--- src/rtl/rs_defs.sv ---
// Shared reservation-station definitions: entry count, id/port-vector types and port indices.
package rs_defs;
   localparam int NUM_RS_ENTS  = 8;
   localparam int NUM_PORTS    = 2;
   localparam int RS_ID_W      = $clog2(NUM_RS_ENTS);
   localparam int RS_PORT_EINT = 0;
   localparam int RS_PORT_MM   = 1;

   typedef logic [RS_ID_W-1:0]   t_rs_id;
   typedef logic [NUM_PORTS-1:0] t_rs_port_vec;
endpackage

--- src/rtl/rs_oldest_pick.sv ---
// Oldest-first selector: picks the eligible entry that no other eligible entry is older than.
module rs_oldest_pick #(
   parameter int NUM_RS_ENTS = 8
) (
   input  logic [NUM_RS_ENTS-1:0]                  elig,
   input  logic [NUM_RS_ENTS-1:0][NUM_RS_ENTS-1:0] age,
   output logic [NUM_RS_ENTS-1:0]                  win,
   output logic                                    win_vld,
   output logic [$clog2(NUM_RS_ENTS)-1:0]          win_id
);
   localparam int ID_W = $clog2(NUM_RS_ENTS);

   // age[j][i]=1 means j is older than i, so any eligible j with that bit set blocks i
   always_comb begin
      win    = '0;
      win_id = '0;
      for (int i = 0; i < NUM_RS_ENTS; i++) begin
         win[i] = elig[i];
         for (int j = 0; j < NUM_RS_ENTS; j++) begin
            if (elig[j] && age[j][i]) win[i] = 1'b0;
         end
      end
      for (int i = 0; i < NUM_RS_ENTS; i++) begin
         if (win[i]) win_id = win_id | ID_W'(i);
      end
   end

   assign win_vld = |win;
endmodule

--- src/rtl/rs_age_sched.sv ---
// RS issue scheduler: age-matrix ordering, one oldest-ready pick per execution port,
// registered issue strobes/ids and occupancy/free-count tracking.
module rs_age_sched #(
   parameter int NUM_RS_ENTS = rs_defs::NUM_RS_ENTS,
   parameter int NUM_PORTS   = rs_defs::NUM_PORTS
) (
   input  logic                                     clk,
   input  logic                                     reset,
   input  logic                                     alloc_rs0,
   input  logic [$clog2(NUM_RS_ENTS)-1:0]           alloc_id_rs0,
   input  logic [NUM_PORTS-1:0]                     alloc_port_rs0,
   input  logic [NUM_RS_ENTS-1:0]                   src_rdy_rs1,
   input  logic [NUM_PORTS-1:0]                     port_rdy_rs1,
   input  logic                                     nuke_rb1,
   output logic [NUM_PORTS-1:0]                     iss_rs2,
   output logic [NUM_PORTS*$clog2(NUM_RS_ENTS)-1:0] iss_id_rs2,
   output logic [NUM_RS_ENTS-1:0]                   ent_valid,
   output logic [$clog2(NUM_RS_ENTS):0]             free_cnt,
   output logic                                     full
);
   localparam int ID_W  = $clog2(NUM_RS_ENTS);
   localparam int CNT_W = ID_W + 1;

   logic [NUM_PORTS-1:0]                  port_q [NUM_RS_ENTS];
   logic [NUM_RS_ENTS-1:0][NUM_RS_ENTS-1:0] age_q, age_nxt;
   logic [NUM_RS_ENTS-1:0]                elig_rs1 [NUM_PORTS];
   logic [NUM_RS_ENTS-1:0]                win_rs1 [NUM_PORTS];
   logic [ID_W-1:0]                       win_id_rs1 [NUM_PORTS];
   logic [NUM_PORTS-1:0]                  win_vld_rs1;
   logic [NUM_RS_ENTS-1:0]                win_any_rs1, alloc_oh, valid_nxt;
   logic                                  alloc_go;

   function automatic logic [CNT_W-1:0] free_of(input logic [NUM_RS_ENTS-1:0] v);
      free_of = CNT_W'(NUM_RS_ENTS);
      for (int i = 0; i < NUM_RS_ENTS; i++) begin
         if (v[i]) free_of = free_of - 1'b1;
      end
   endfunction

   // rs1: eligibility and per-port oldest pick
   always_comb begin
      for (int p = 0; p < NUM_PORTS; p++) begin
         for (int i = 0; i < NUM_RS_ENTS; i++) begin
            elig_rs1[p][i] = ent_valid[i] & port_q[i][p] & src_rdy_rs1[i] & port_rdy_rs1[p];
         end
      end
   end

   for (genvar p = 0; p < NUM_PORTS; p++) begin : g_pick
      rs_oldest_pick #(.NUM_RS_ENTS(NUM_RS_ENTS)) u_pick (
         .elig    (elig_rs1[p]),
         .age     (age_q),
         .win     (win_rs1[p]),
         .win_vld (win_vld_rs1[p]),
         .win_id  (win_id_rs1[p])
      );
   end

   // Nuke drops the same-cycle alloc; a new entry is younger than every resident one
   always_comb begin
      alloc_go              = alloc_rs0 & ~nuke_rb1;
      alloc_oh              = '0;
      alloc_oh[alloc_id_rs0] = alloc_go;
      win_any_rs1           = '0;
      for (int p = 0; p < NUM_PORTS; p++) win_any_rs1 = win_any_rs1 | win_rs1[p];
      valid_nxt = nuke_rb1 ? '0 : ((ent_valid & ~win_any_rs1) | alloc_oh);
      age_nxt   = age_q;
      if (alloc_go) begin
         age_nxt[alloc_id_rs0] = '0;
         for (int j = 0; j < NUM_RS_ENTS; j++) begin
            age_nxt[j][alloc_id_rs0] = (j != int'(alloc_id_rs0));
         end
      end
   end

   // rs2: state update and issue registers
   always_ff @(posedge clk or posedge reset) begin
      if (reset) begin
         ent_valid  <= '0;
         age_q      <= '0;
         for (int i = 0; i < NUM_RS_ENTS; i++) port_q[i] <= '0;
         iss_rs2    <= '0;
         iss_id_rs2 <= '0;
         free_cnt   <= CNT_W'(NUM_RS_ENTS);
         full       <= 1'b0;
      end else begin
         ent_valid <= valid_nxt;
         age_q     <= age_nxt;
         if (alloc_go) port_q[alloc_id_rs0] <= alloc_port_rs0;
         free_cnt  <= free_of(valid_nxt);
         full      <= &valid_nxt;
         iss_rs2   <= nuke_rb1 ? '0 : win_vld_rs1;
         for (int p = 0; p < NUM_PORTS; p++) begin
            if (win_vld_rs1[p] && !nuke_rb1) iss_id_rs2[p*ID_W +: ID_W] <= win_id_rs1[p];
         end
      end
   end

`ifdef SIMULATION
   a_alloc_into_free: assert property (@(posedge clk) disable iff (reset)
      (alloc_rs0 && !nuke_rb1) |-> !ent_valid[alloc_id_rs0]);
`endif
endmodule

--- config.mk ---
export PLATFORM = asap7
export DESIGN_NAME = rs_age_sched
export DESIGN_NICKNAME = d
export VERILOG_FILES = /design/src/rtl/rs_defs.sv /design/src/rtl/rs_oldest_pick.sv /design/src/rtl/rs_age_sched.sv
export SDC_FILE = /design/constraint.sdc
export NUM_CORES = 1
export LEC_CHECK = 0
export BUFFER_PORTS_ARGS = -buffer_cell BUFx2_ASAP7_75t_R
export CAP_MARGIN = 40
export CORE_AREA = 1.5 1.5 13.3 13.5
export CORNER = BC
export CTS_CLUSTER_DIAMETER = 30
export DETAILED_ROUTE_END_ITERATION = 12
export DIE_AREA = 0 0 14.8 15
export MAX_ROUTING_LAYER = M5
export PLACE_DENSITY = 0.92
export SETUP_SLACK_MARGIN = 30.0
export SLEW_MARGIN = 0
export SYNTH_ARGS = -nofsm -noshare
export SYNTH_HDL_FRONTEND = slang
export SYNTH_SLANG_ARGS = --single-unit
export TNS_END_PERCENT = 50
--- constraint.sdc ---
# times in ps, capacitances in fF
create_clock -name clk -period 490 [get_ports clk]
set_input_delay 73.5 -clock clk [delete_from_list [all_inputs] [get_ports clk]]
set_output_delay 73.5 -clock clk [all_outputs]
set_load 3 [all_outputs]
==> Implementation_results.wiki, run 1 <==
{| class="wikitable"
! Metric !! Value
|-
| FMAX || 2494 MHz
|-
| Post-CTS setup-driven buffer insertion count || 0
|-
| Depth of the worst register-to-register path || 13
|-
| Number of antenna diodes || 0
|-
| Via count of the first global-routing pass || 5654
|-
| Data arrival time of the worst path || 439 ps
|-
| Final setup viols || 0
|-
| Leakage power figure || 45.37 nW
|-
| Power per standard cell area || 8446 nW/um^2
|-
| Wirelength per Cell || 2.680 microns
|-
| Critical setup path kind || primary input to flop
|-
| Ratio of cells with drive above 1 in the final layout || 27.91%
|-
| Number of H-tree levels || 3
|-
| Number of hold buffers added after CTS || 0
|-
| Clock sink total || 101
|-
| Overall overflow remaining after global route || 0
|-
| First-pass GRT wire length || 3.155 mm
|-
| Commonest cells after routing, fill and taps aside || 101 x DFFASRHQNx1_ASAP7_75t_R, 101 x TIEHIx1_ASAP7_75t_R, 83 x INVx1_ASAP7_75t_R
|-
| Hold crit path type || flop to flop
|-
| Number of pins exceeding their max-slew limit in the final report || 0
|-
| Root buf cell || BUFx4_ASAP7_75t_R
|-
| Number of primary I/O pins || 40
|-
| Yosys warns || 1
|-
| Count of unresolved DRC violations after routing || 0
|-
| Register clock-pin slew on the reported worst setup and hold paths || 23 ps
|-
| Cells along the critical path || BUFx2 > INVx8 > OR4x1 > OR4x1 > NOR3x1 > OA31x2 > XNOR2x2 > XNOR2x2 > FAx1 > INVx1 > MAJx2 > OR3x1 > XNOR2x1 > XNOR2x1
|-
| Crit path launch type || primary input
|-
| Overall routed net length || 2.080 mm
|-
| Data required time of the worst path || 529 ps
|-
| Number of distinct standard cells referenced by the synthesized netlist || 45
|-
| Slowest CP cell || OR4x1_ASAP7_75t_R
|-
| Cells on Worst Hold Path || 1
|-
| Vertical extent of the die || 15 microns
|-
| Slew headroom || 55.36%
|-
| Final Non-Filler Cells || 776
|-
| Worst Skew || 5.213 ps
|-
| Critical R2R Capture || free_cnt[2]
|-
| Final min period || 401.0 ps
|-
| Std cell rows || 44
|-
| Main area contributors after synthesis || DFFASRHQNx1_ASAP7_75t_R 46%, INVx1_ASAP7_75t_R 4.4%, OA21x2_ASAP7_75t_R 4.4%, AOI21x1_ASAP7_75t_R 4.1%, AND5x1_ASAP7_75t_R 3.2%
|-
| Maximum number of pins on one net before global-route repair || 53
|-
| Area fraction in compound gates after synthesis || 21.75%
|-
| Die footprint || 222.0 sq um
|-
| Buf+Inv Stages, Crit Path || 3
|-
| Startpoint of the worst hold path || iss_id_rs2[3]
|-
| Post-cts resize count || 0
|-
| Unrepaired setup endpoints after global routing || no
|-
| Placed instance count || 760
|-
| Launch point of the worst reg-to-reg path || ent_valid[4]
|-
| GP Congestion || 0.7952
|-
| Final standard cell area without fillers || 93.53 sq um
|-
| Largest family of logic cells by synthesized area || simple AND/OR/NAND/NOR gates
|-
| M3 wire length || 999 microns
|-
| Post-route clock period utilization || 81.83%
|-
| M2 WL || 595 microns
|-
| Mean cell area of the mapped netlist || 0.1512 sq um
|-
| Post-Place Cell Area || 91.52 sq um
|-
| Top cell type by total area after synthesis || DFFASRHQNx1_ASAP7_75t_R
|-
| Latest clock arrival within the worst-skew pair || 53 ps
|-
| Detailed Route Iter0 Violations || 317
|-
| Synthesized-area fraction occupied by xor and xnor cells || 1.392%
|-
| Endpoint kind of the worst setup timing path || flop
|-
| Total routing usage reported by global routing || 14.94%
|-
| Fraction of registers with async set/reset || 100.0%
|-
| Result of the run || complete, no violations
|-
| Crit-path max FO || 19
|-
| M4 wirelength from detailed routing || 362 microns
|-
| Reg2Reg Setup Slack || 98 ps
|-
| Maximum resistive drop on vdd || 2.193 mV
|-
| Synth Flop Type || DFFASRHQNx1_ASAP7_75t_R
|-
| Core area || 139.9 sq um
|-
| Worst hold path endpoint || iss_id_rs2[3]
|-
| Portion of the post-synthesis area used by sequential elements || 46.28%
|-
| Slew at the pin closest to its max-slew limit || 142.8 ps
|-
| Routed via count || 6446
|-
| Cell family with most CP delay || simple AND/OR/NAND/NOR gates
|-
| Number of max-cap violations || 0
|-
| Vias per cell || 8.307
|-
| Post-synthesis instance area || 82.73 sq um
|-
| Fraction of the mapped netlist area in simple logic gates || 22.65%
|-
| Maximum single-stage delay on the critical path || 47 ps
|-
| Final hold violations || 0
|-
| HPWL after DPL || 1.626 mm
|-
| Horiz. Die Dim || 14.80 microns
|-
| Number of synthesized register bits || 101
|-
| Starting Density || 59.15%
|-
| I/O Buffers || 39
|-
| Max clock buf depth || 2
|-
| Post-synthesis share of cell area spent on full adders, half adders and majority gates || 0.6521%
|-
| Final-layout setup total negative slack || 0 ps
|-
| Number of detailed-routing iterations run before antenna repair || 4
|-
| TritonCTS clock tree || done
|-
| NumNets Final || 704
|-
| Layout-stage area growth over the synthesis result || 13.06%
|-
| Portion of synthesized cell area occupied by the leading cell type || 46.28%
|-
| Number of buffers created by CTS || 9
|-
| Fill cell count || 633
|-
| Number of routed nets with antenna violations || 0
|-
| Number of instances in the synthesized netlist || 547
|}
synthesized netlist by cell type, types with 2 or more instances:
cell,count
INVx3_ASAP7_75t_R,3
OA21x2_ASAP7_75t_R,36
AND5x1_ASAP7_75t_R,23
OA222x2_ASAP7_75t_R,8
OR2x2_ASAP7_75t_R,18
OA31x2_ASAP7_75t_R,6
AND3x1_ASAP7_75t_R,16
XNOR2x1_ASAP7_75t_R,2
NOR2x1_ASAP7_75t_R,15
OR4x1_ASAP7_75t_R,21
OR2x4_ASAP7_75t_R,2
AND4x2_ASAP7_75t_R,2
DFFASRHQNx1_ASAP7_75t_R,101
OA22x2_ASAP7_75t_R,10
OAI21x1_ASAP7_75t_R,16
OA211x2_ASAP7_75t_R,9
AO21x1_ASAP7_75t_R,8
XNOR2x2_ASAP7_75t_R,4
AND2x2_ASAP7_75t_R,13
NOR3x1_ASAP7_75t_R,3
BUFx2_ASAP7_75t_R,15
AND4x1_ASAP7_75t_R,13
OR5x1_ASAP7_75t_R,15
OR3x1_ASAP7_75t_R,12
AOI21x1_ASAP7_75t_R,29
AO211x2_ASAP7_75t_R,2
OA221x2_ASAP7_75t_R,3
INVx1_ASAP7_75t_R,84
BUFx3_ASAP7_75t_R,3
NAND2x1_ASAP7_75t_R,19
NAND3x1_ASAP7_75t_R,5
OR4x2_ASAP7_75t_R,7
OAI22x1_ASAP7_75t_R,11
FAx1_ASAP7_75t_R,2
how the worst max path moves through the flow:
stage,endpoint,cells past startpoint,slack (ps),start
finish,free_cnt[2],14,89,port_rdy_rs1[1]
global route,free_cnt[2],14,84,port_rdy_rs1[1]
CTS,free_cnt[2],14,98,port_rdy_rs1[1]
detailed placement,free_cnt[2],14,45,port_rdy_rs1[1]
global placement,free_cnt[2],14,54,port_rdy_rs1[1]
floorplan,free_cnt[2],16,85,port_rdy_rs1[0]
where the power goes:
part | internal [mW] | switching [mW]
sequential | 0.357 | 0.0731
combinational | 0.0869 | 0.102
clock | 0.0552 | 0.116
cells by family after synthesis:
group	after synthesis
DFF	101
other	1
AOI/OAI and AO/OA	140
adders and majority gates	3
and+or+nand+nor	185
buffers and inverters	110
xor gates and xnor gates	7
area by class of cell:
class	instances	area (sq um)	share of cell area [%]
inverter	90	4.228	4.521
clock inverter	7	1.094	1.169
sequential	101	38.29	40.94
tap	88	2.566	2.744
clock buffer	9	0.9185	0.9821
timing repair buffer	45	3.601	3.850
tie	101	4.418	4.723
multi-input combinational	335	38.42	41.08
worst reg2reg max path: cells and delay by family, from the launching register on:
kind	cells	stage delay (ps)
adders and majority gates	2	53
buffers and inverters	2	33
AOI/OAI and AO/OA	2	57
xor gates and xnor gates	4	82
and+or+nand+nor	3	94
DFF	1	63
stage by stage:
step | util, % | setup WS [ps] | power (mW) | hold slack [ps]
6_report | 66.88 | 89.05 | 0.7899 | 39.43
5_1_grt | 66.88 | 84.50 | 0.8083 | 38.05
4_1_cts | 66.88 | 97.79 | 0.7841 | 38.55
3_5_place_dp | 65.44 | 45.28 | 0.6216 | 39.21
3_3_place_gp | 65.21 | 53.56 | 0.6166 | 38.18
2_1_floorplan | - | 85.43 | 0.5726 | 36.87
state kept, by name, summed over array words and instances, names as in the netlist:
name        count
iss_rs2         2
full            1
free_cnt        4
ent_valid       8
port_q         16
iss_id_rs2      6
age_q          64
metal layers:
metal / track usage [%] / vias up / part of all wire, %
M6: - / 0 / 0
M2: 25.70 / 3347 / 29
M7: - / - / 0
M3: 22.44 / 812 / 48
M1: - / 2146 / -
M4: 3.539 / 141 / 17
M5: 4.755 / 0 / 5.9
Power figures use the tool's default switching activity.
==> run 2: changes to the inputs <==
--- a/config.mk
+++ b/config.mk
@@ -5,15 +5,16 @@
 export SDC_FILE = /design/constraint.sdc
 export NUM_CORES = 1
 export LEC_CHECK = 0
+export ABC_AREA = 1
 export BUFFER_PORTS_ARGS = -buffer_cell BUFx2_ASAP7_75t_R
 export CAP_MARGIN = 40
-export CORE_AREA = 1.5 1.5 13.3 13.5
+export CORE_AREA = 1.5 1.5 14.5 14.7
 export CORNER = BC
 export CTS_CLUSTER_DIAMETER = 30
 export DETAILED_ROUTE_END_ITERATION = 12
-export DIE_AREA = 0 0 14.8 15
+export DIE_AREA = 0 0 16 16.2
 export MAX_ROUTING_LAYER = M5
-export PLACE_DENSITY = 0.92
+export PLACE_DENSITY = 0.89
 export SETUP_SLACK_MARGIN = 30.0
 export SLEW_MARGIN = 0
 export SYNTH_ARGS = -nofsm -noshare
==> constraint.sdc (replaced) <==
# times in ps, capacitances in fF
create_clock -name clk -period 335 [get_ports clk]
set_input_delay 50.25 -clock clk [delete_from_list [all_inputs] [get_ports clk]]
set_output_delay 50.25 -clock clk [all_outputs]
set_load 3 [all_outputs]
==> run 2 against run 1 <==
The flow now finishes with violations (negative setup slack). Global-route usage fell by 0.39 points. Synthesized area is 12% higher. Wire length grew 13%. Register-to-register slack got worse by 120 ps. Critical path type is now flop to flop. Power grew 55%. Worst hold slack lost 22 ps. Sequential share of layout area down 7.8 points. Utilization rose by 2.0 points.
==> Implementation_results.wiki, run 2 <==
{| class="wikitable"
! Metric !! Value
|-
| Result of the run || complete, but fails checks
|-
| Violations in the final reports || negative setup slack
|-
| Maximum single-stage delay on the critical path || 50 ps (+3 ps)
|-
| Crit path launch type || flop
|-
| Number of synthesized register bits || 101 (unchanged)
|-
| Overall routed net length || 2.348 mm (+13%)
|-
| Cells along the critical path || INVx2 > NAND2x2 > NOR2x2 > NAND2x1 > NAND2x1 > NOR2x1 > AOI21x1 > AOI21x1 > XOR2x2 > NOR2x1 > OAI21x1 > NAND2x1 > INVx1 > FAx1 > INVx1 > BUFx3 > FAx1 > INVx1
|-
| Number of hold buffers added after CTS || 0 (unchanged)
|-
| Total routing usage reported by global routing || 14.56% (-0.39 points)
|-
| Data required time of the worst path || 375 ps (-153 ps)
|-
| Die footprint || 259.2 sq um (+17%)
|-
| Count of unresolved DRC violations after routing || 0 (unchanged)
|-
| Pint || 0.7587 mW (+52%)
|-
| Mean cell area of the mapped netlist || 0.1291 sq um (-15%)
|-
| Portion of the post-synthesis area used by sequential elements || 41.29% (-5.0 points)
|-
| FMAX || 2810 MHz
|-
| Vertical extent of the die || 16.20 microns (+8.0%)
|-
| Number of routed nets with antenna violations || 0 (unchanged)
|-
| Via count of the first global-routing pass || 6857 (+21%)
|-
| Post-route clock period utilization || 106.2%
|-
| Most used standard cell by instance count after synthesis || INVx1_ASAP7_75t_R
|-
| M4 wirelength from detailed routing || 365 microns (+0.83%)
|-
| Largest registers || age_q (64), port_q (16), ent_valid (8)
|-
| Post-route core utilization || 68.85% (+2.0 points)
|-
| I/O Buffers || 39 (unchanged)
|-
| Main area contributors after synthesis || DFFASRHQNx1_ASAP7_75t_R 41%, NAND2x1_ASAP7_75t_R 7.0%, NOR2x1_ASAP7_75t_R 6.9%, INVx1_ASAP7_75t_R 6.8%, AO21x1_ASAP7_75t_R 5.7%
|-
| Number of max-cap violations || 0 (unchanged)
|-
| Core area || 168.0 sq um (+20%)
|-
| Root buf cell || BUFx4_ASAP7_75t_R
|-
| Reported net switching power || 0.4654 mW (+60%)
|-
| Switching part of the total power || 38.02% (+1.2 points)
|-
| First-pass GRT wire length || 3.626 mm (+15%)
|-
| Std cell rows || 48 (+9.1%)
|-
| Depth of the worst register-to-register path || 18 (+5)
|-
| Detailed Route Iter0 Violations || 136 (-57%)
|-
| Unrepaired setup endpoints after global routing || yes
|-
| Post-synthesis instance area || 92.73 sq um (+12%)
|-
| Data arrival time of the worst path || 396 ps (-43 ps)
|-
| Crit-path max FO || 6 (-13)
|-
| Final-layout setup total negative slack || -58.91 ps (-58.91 ps)
|-
| Max clock buf depth || 2 (unchanged)
|-
| Layout-stage area growth over the synthesis result || 24.72%
|-
| Worst Hold Margin || 17.35 ps (-22.08 ps)
|-
| Synth Flop Type || DFFASRHQNx1_ASAP7_75t_R
|-
| Maximum resistive drop on vdd || 3.453 mV (+57%)
|-
| Number of buffers created by CTS || 9 (unchanged)
|-
| M2 WL || 700 microns (+18%)
|-
| Number of instances in the synthesized netlist || 718 (+31%)
|-
| Final Non-Filler Cells || 1091 (+41%)
|-
| Slew at the pin closest to its max-slew limit || 131.2 ps (-11.66 ps)
|-
| Power per standard cell area || 10590 nW/um^2 (+25%)
|-
| Reg power frac || 45.6% (-8.8 points)
|-
| Final min period || 355.9 ps
|-
| Latest clock arrival within the worst-skew pair || 52 ps (about the same)
|-
| Pre-CTS setup slack || -46.10 ps (-91.38 ps)
|-
| Part of the power in the clock network || 20.8% (-0.9 points)
|-
| Number of distinct standard cells referenced by the synthesized netlist || 38 (-16%)
|-
| Yosys warns || 1 (unchanged)
|-
| Worst Skew || 4.512 ps (-0.7012 ps)
|-
| Number of detailed-routing iterations run before antenna repair || 3 (-1)
|-
| Max FFs per register || 64 (unchanged)
|-
| M3 wire length || 1.205 mm (+21%)
|-
| Endpoint kind of the worst setup timing path || flop
|-
| Worst setup margin || -20.90 ps (-109.9 ps)
|-
| Register clock-pin slew on the reported worst setup and hold paths || 25 ps (+2 ps)
|-
| Leakage power figure || 65.49 nW (+44%)
|-
| Most frequent standard cell in the layout excluding fill and tap cells || INVx1_ASAP7_75t_R
|-
| Maximum number of pins on one net before global-route repair || 39 (-26%)
|-
| Leading post-synthesis cells by instance count || 145 x INVx1_ASAP7_75t_R, 101 x DFFASRHQNx1_ASAP7_75t_R, 74 x NAND2x1_ASAP7_75t_R, 73 x NOR2x1_ASAP7_75t_R, 60 x AO21x1_ASAP7_75t_R
|-
| Number of primary I/O pins || 40 (unchanged)
|-
| Comb pwr share || 33.6% (+9.7 points)
|-
| Fraction of registers with async set/reset || 100.0% (unchanged)
|-
| Cells on Worst Hold Path || 2 (+1)
|-
| Overall overflow remaining after global route || 0 (unchanged)
|-
| Number of H-tree levels || 3 (unchanged)
|-
| Number of pins exceeding their max-slew limit in the final report || 0 (unchanged)
|-
| Ratio of cells with drive above 1 in the final layout || 29.35% (+1.4 points)
|-
| TritonCTS clock tree || done
|-
| Final setup viols || 3 (+3)
|-
| Top cell type by total area after synthesis || DFFASRHQNx1_ASAP7_75t_R
|-
| Hold crit path type || primary input to flop
|-
| Vias per cell || 6.779 (-18%)
|-
| Slowest CP cell || DFFASRHQNx1_ASAP7_75t_R
|-
| Largest reg by FF count || age_q
|-
| Fill cell count || 831 (+31%)
|-
| HPWL after DPL || 1.951 mm (+20%)
|-
| Uppermost metal layer occupied by signal nets || M5
|-
| Clock sink total || 101 (unchanged)
|-
| Slew headroom || 59.01% (+3.6 points)
|-
| Wirelength per Cell || 2.152 microns (-20%)
|-
| NumNets Final || 1011 (+44%)
|-
| Commonest cells after routing, fill and taps aside || 141 x INVx1_ASAP7_75t_R, 128 x BUFx3_ASAP7_75t_R, 101 x DFFASRHQNx1_ASAP7_75t_R, 101 x TIEHIx1_ASAP7_75t_R, 73 x NAND2x1_ASAP7_75t_R
|-
| Placed instance count || 1068 (+41%)
|-
| Horiz. Die Dim || 16 microns (+8.1%)
|-
| Critical setup path kind || flop to flop
|-
| Routed via count || 7396 (+15%)
|-
| Portion of synthesized cell area occupied by the leading cell type || 41.29% (-5.0 points)
|-
| Number of antenna diodes || 0 (unchanged)
|-
| GP Congestion || 0.7573 (-4.8%)
|-
| Final hold violations || 0 (unchanged)
|-
| Starting Density || 55.21% (-3.9 points)
|}
==> run 2: cell type report <==
cell class | instances | area, sq um | share of cell area (%)
Timing Repair Buffer | 173 | 14.92 | 12.90
Clock buffer | 10 | 1.094 | 0.9455
Tie cell | 101 | 4.418 | 3.820
Clock inverter | 6 | 0.7582 | 0.6556
Inverter | 162 | 7.582 | 6.556
Multi-Input combinational cell | 442 | 45.80 | 39.60
Tap cell | 96 | 2.799 | 2.421
Sequential cell | 101 | 38.29 | 33.11
==> run 2: power groups by stage <==
stage               Combinational [mW]  Sequential, mW  Clock (mW)
CTS                              0.408           0.559       0.254
floorplan                        0.294           0.565           0
global route                     0.427           0.563       0.268
detailed placement               0.403           0.570           0
global placement                 0.398           0.568           0
finish                           0.411           0.559       0.255
==> run 2: what timing repair did <==
| action | in CTS | in global routing |
|---|---|---|
| hold endpoints to repair | 0 | 0 |
| pin swaps | 14 | 3 |
| gates resized for setup | 5 | 0 |
| setup endpoints to repair | 3 | 3 |
| setup buffers | 7 | 0 |
==> run 2: path summary, 6_finish.rpt <==
path                                         from            end  slack (ps)
worst max-delay path                 ent_valid[6]    free_cnt[0]         -21
max in group asynchronous                   reset   ent_valid[0]         240
min in group asynchronous                   reset       age_q[6]          20
worst min register to register      iss_id_rs2[2]  iss_id_rs2[2]          39
worst min-delay path            alloc_port_rs0[0]     port_q[14]          17
worst max register to register       ent_valid[6]    free_cnt[0]         -21
==> run 2: cells by family (layout without fill, tap and decap cells) <==
family / count (synthesis) / count (layout) / share of synthesized area (%)
xor+xnor: 3 / 3 / 0.5346
fa+ha+maj: 3 / 3 / 0.5818
compound gates: 169 / 169 / 19.81
other cells: 1 / 101 / 0.04717
buf+inv: 174 / 351 / 9.403
flops: 101 / 101 / 41.29
simple gates: 267 / 267 / 28.33
==> run 2: worst max-delay path, delay by kind of cell, from the launching register on <==
| family | cells | cell delay [ps] |
|---|---|---|
| flops | 1 | 50 |
| fa+ha+maj | 2 | 71 |
| xor+xnor | 1 | 30 |
| simple gates | 7 | 91 |
| compound gates | 3 | 39 |
| buf+inv | 5 | 59 |
==> run 2: through the flow <==
stage / area (sq um) / power [mW]
finish: 115.6 / 1.224
detailed placement: 113.0 / 0.9739
CTS: 115.6 / 1.221
global route: 115.6 / 1.258
floorplan: 97.15 / 0.8593
global placement: 113.0 / 0.9660
==> run 2: routing by layer <==
metal  vias up  global-route usage [%]
M1        2713                       -
M2        3940                   23.85
M3         676                   23.93
M4          67                   3.259
M5           0                   3.258
M6           0                       -
M7           -                       -
==> run 3: changes to the inputs <==
==> constraint.sdc (replaced) <==
# times in ps, capacitances in fF
create_clock -name clk -period 320 [get_ports clk]
set_input_delay 48 -clock clk [delete_from_list [all_inputs] [get_ports clk]]
set_output_delay 48 -clock clk [all_outputs]
set_load 3 [all_outputs]
==> run 3 against run 2 <==
The flow still finishes with violations (negative setup slack). Critical path depth stayed put. Fmax is 3.0% lower. Final area is 1.8% higher. Critical path type unchanged. Sequential cell count stayed put. Final cell count is 1.8% higher. Clock skew is 0.22 ps lower. Worst hold slack worse by 0.19 ps. Global-route usage is 0.057 points lower. Power is 8.9% higher. Critical endpoint is now free_cnt[2]. Sequential power is 4.7% higher.
==> Implementation_results.wiki, run 3 (synthesis results as in run 2) <==
{| class="wikitable"
! Metric !! Value
|-
| Result of the run || complete, but fails checks
|-
| Violations in the final reports || negative setup slack
|-
| Clock sink total || 101 (unchanged)
|-
| M3 wire length || 1.253 mm (+4.0%)
|-
| Leakage power figure || 67.81 nW (+3.5%)
|-
| Largest reg by FF count || age_q
|-
| Std cell rows || 48 (unchanged)
|-
| Detailed Route Iter0 Violations || 185 (+36%)
|-
| Slew headroom || 51.38% (-7.6 points)
|-
| Starting Density || 55.21% (unchanged)
|-
| Max clock buf depth || 2 (unchanged)
|-
| Fill cell count || 792 (-4.7%)
|-
| Final hold violations || 0 (unchanged)
|-
| TritonCTS clock tree || done
|-
| Latest clock arrival within the worst-skew pair || 51 ps (about the same)
|-
| Slowest CP cell || DFFASRHQNx1_ASAP7_75t_R
|-
| M2 WL || 727 microns (+3.9%)
|-
| Number of H-tree levels || 3 (unchanged)
|-
| Number of detailed-routing iterations run before antenna repair || 4 (+1)
|-
| Post-route core utilization || 70.06% (+1.2 points)
|-
| Number of max-cap violations || 0 (unchanged)
|-
| Crit path launch type || flop
|-
| Root buf cell || BUFx4_ASAP7_75t_R
|-
| Final setup viols || 3 (unchanged)
|-
| Final min period || 366.8 ps (+10.91 ps)
|-
| Maximum resistive drop on vdd || 3.342 mV (-3.2%)
|-
| Core area || 168.0 sq um (unchanged)
|-
| Number of hold buffers added after CTS || 0 (unchanged)
|-
| Hold crit path type || primary input to flop
|-
| Number of primary I/O pins || 40 (unchanged)
|-
| Number of pins exceeding their max-slew limit in the final report || 0 (unchanged)
|-
| Largest registers || age_q (64), port_q (16), ent_valid (8)
|-
| First-pass GRT wire length || 3.634 mm (+0.22%)
|-
| Ratio of cells with drive above 1 in the final layout || 30.84% (+1.5 points)
|-
| Number of routed nets with antenna violations || 0 (unchanged)
|-
| Post-route clock period utilization || 114.6% (+8.4 points)
|-
| I/O Buffers || 39 (unchanged)
|-
| Count of unresolved DRC violations after routing || 0 (unchanged)
|-
| Critical setup path kind || flop to flop
|-
| HPWL after DPL || 1.992 mm (+2.1%)
|-
| Maximum single-stage delay on the critical path || 51 ps (about the same)
|-
| Data required time of the worst path || 359 ps (-16 ps)
|-
| Number of buffers created by CTS || 9 (unchanged)
|-
| Endpoint kind of the worst setup timing path || flop
|-
| Cells along the critical path || INVx2 > NAND2x2 > NOR2x2 > AND2x2 > OR4x1 > NOR2x1 > NOR2x1 > AOI21x1 > INVx2 > OAI21x1 > NAND2x1 > INVx1 > FAx1 > INVx1 > MAJx2 > AOI21x1 > OAI21x1 > NAND2x2
|-
| Register clock-pin slew on the reported worst setup and hold paths || 23 ps (-2 ps)
|-
| Overall routed net length || 2.422 mm (+3.2%)
|-
| Vertical extent of the die || 16.20 microns (unchanged)
|-
| Max FFs per register || 64 (unchanged)
|-
| Data arrival time of the worst path || 406 ps (+10 ps)
|-
| Power per standard cell area || 11320 nW/um^2 (+7.0%)
|-
| Layout-stage area growth over the synthesis result || 26.90%
|-
| Worst setup margin || -46.81 ps (-25.91 ps)
|-
| Routed via count || 7478 (+1.1%)
|-
| Final-layout setup total negative slack || -138.0 ps (-79.12 ps)
|-
| Die footprint || 259.2 sq um (unchanged)
|-
| Horiz. Die Dim || 16 microns (unchanged)
|-
| Number of antenna diodes || 0 (unchanged)
|-
| Maximum number of pins on one net before global-route repair || 40 (+2.6%)
|-
| GP Congestion || 0.7167 (-5.4%)
|-
| Sum of internal, switching and leakage power || 1.333 mW (+8.9%)
|-
| Wirelength per Cell || 2.180 microns (+1.3%)
|-
| Unrepaired setup endpoints after global routing || yes
|-
| FMAX || 2726 MHz (-3.0%)
|-
| Most frequent standard cell in the layout excluding fill and tap cells || BUFx3_ASAP7_75t_R
|-
| Overall overflow remaining after global route || 0 (unchanged)
|-
| Vias per cell || 6.731 (-0.71%)
|-
| Slew at the pin closest to its max-slew limit || 155.6 ps (+24.42 ps)
|-
| Crit-path max FO || 7 (+1)
|-
| Total routing usage reported by global routing || 14.50% (-0.057 points)
|-
| NumNets Final || 1031 (+2.0%)
|-
| Via count of the first global-routing pass || 6805 (-0.76%)
|-
| M4 wirelength from detailed routing || 370 microns (+1.4%)
|-
| Pre-CTS setup slack || -65.04 ps (-18.95 ps)
|-
| Worst Skew || 4.289 ps (-0.2223 ps)
|-
| Commonest cells after routing, fill and taps aside || 145 x BUFx3_ASAP7_75t_R, 142 x INVx1_ASAP7_75t_R, 101 x DFFASRHQNx1_ASAP7_75t_R, 101 x TIEHIx1_ASAP7_75t_R, 73 x NAND2x1_ASAP7_75t_R
|}
[run 3: per-stage QoR]
step,instances,cell area [sq um],hold WS (ps)
2_1_floorplan,818,97.13,36.86
3_3_place_gp,1087,114.8,37.99
3_5_place_dp,1087,114.8,38.19
4_1_cts,1106,117.1,16.40
5_1_grt,1111,117.7,15.25
6_report,1111,117.7,17.16
[run 3: area by class of cell]
cell class / count / area [sq um] / area share, %
clock buffer: 12 / 1.560 / 1.326
clock inverter: 4 / 0.3353 / 0.2850
inverter: 162 / 7.552 / 6.418
multi-input combinational: 442 / 45.91 / 39.02
sequential: 101 / 38.29 / 32.54
tap: 96 / 2.799 / 2.379
tie: 101 / 4.418 / 3.754
timing repair buffer: 193 / 16.81 / 14.29
[run 3: worst paths after layout]
kind / endpoint / from / slack (ps) / depth (start not counted)
worst min register to register: iss_id_rs2[2] / iss_id_rs2[2] / 38 / 1
min in group asynchronous: age_q[7] / reset / 18 / 2
max in group asynchronous: iss_id_rs2[5] / reset / 215 / 3
worst max-delay path: free_cnt[2] / ent_valid[6] / -47 / 18
worst min-delay path: port_q[7] / alloc_port_rs0[1] / 17 / 2
worst max register to register: free_cnt[2] / ent_valid[6] / -47 / 18
[run 3: routing by layer]
metal / share of wire, % / up-vias / global-route usage, %
M1: - / 2754 / -
M2: 30 / 4009 / 24.63
M3: 52 / 661 / 24.19
M4: 15 / 54 / 2.679
M5: 2.9 / 0 / 2.385
M6: 0 / 0 / -
M7: 0 / - / -
[run 3: where the power goes]
group | switching, mW | internal [mW] | leakage, nW
Clock | 0.165 | 0.131 | 1.54
Sequential | 0.0588 | 0.526 | 11.5
Combinational | 0.262 | 0.189 | 54.8
[run 3: worst max-delay path, delay by kind of cell, from the launching register on]
kind	cells	cell delay, ps
buffers and inverters	4	48
and+or+nand+nor	8	122
AOI/OAI and AO/OA	4	61
adders and majority gates	2	65
DFF	1	51
[run 3: repair_timing]
item,4_1_cts,5_1_grt
setup buffers,3,5
pin swaps,11,11
resized for setup,3,2
setup endpoints to repair,3,8
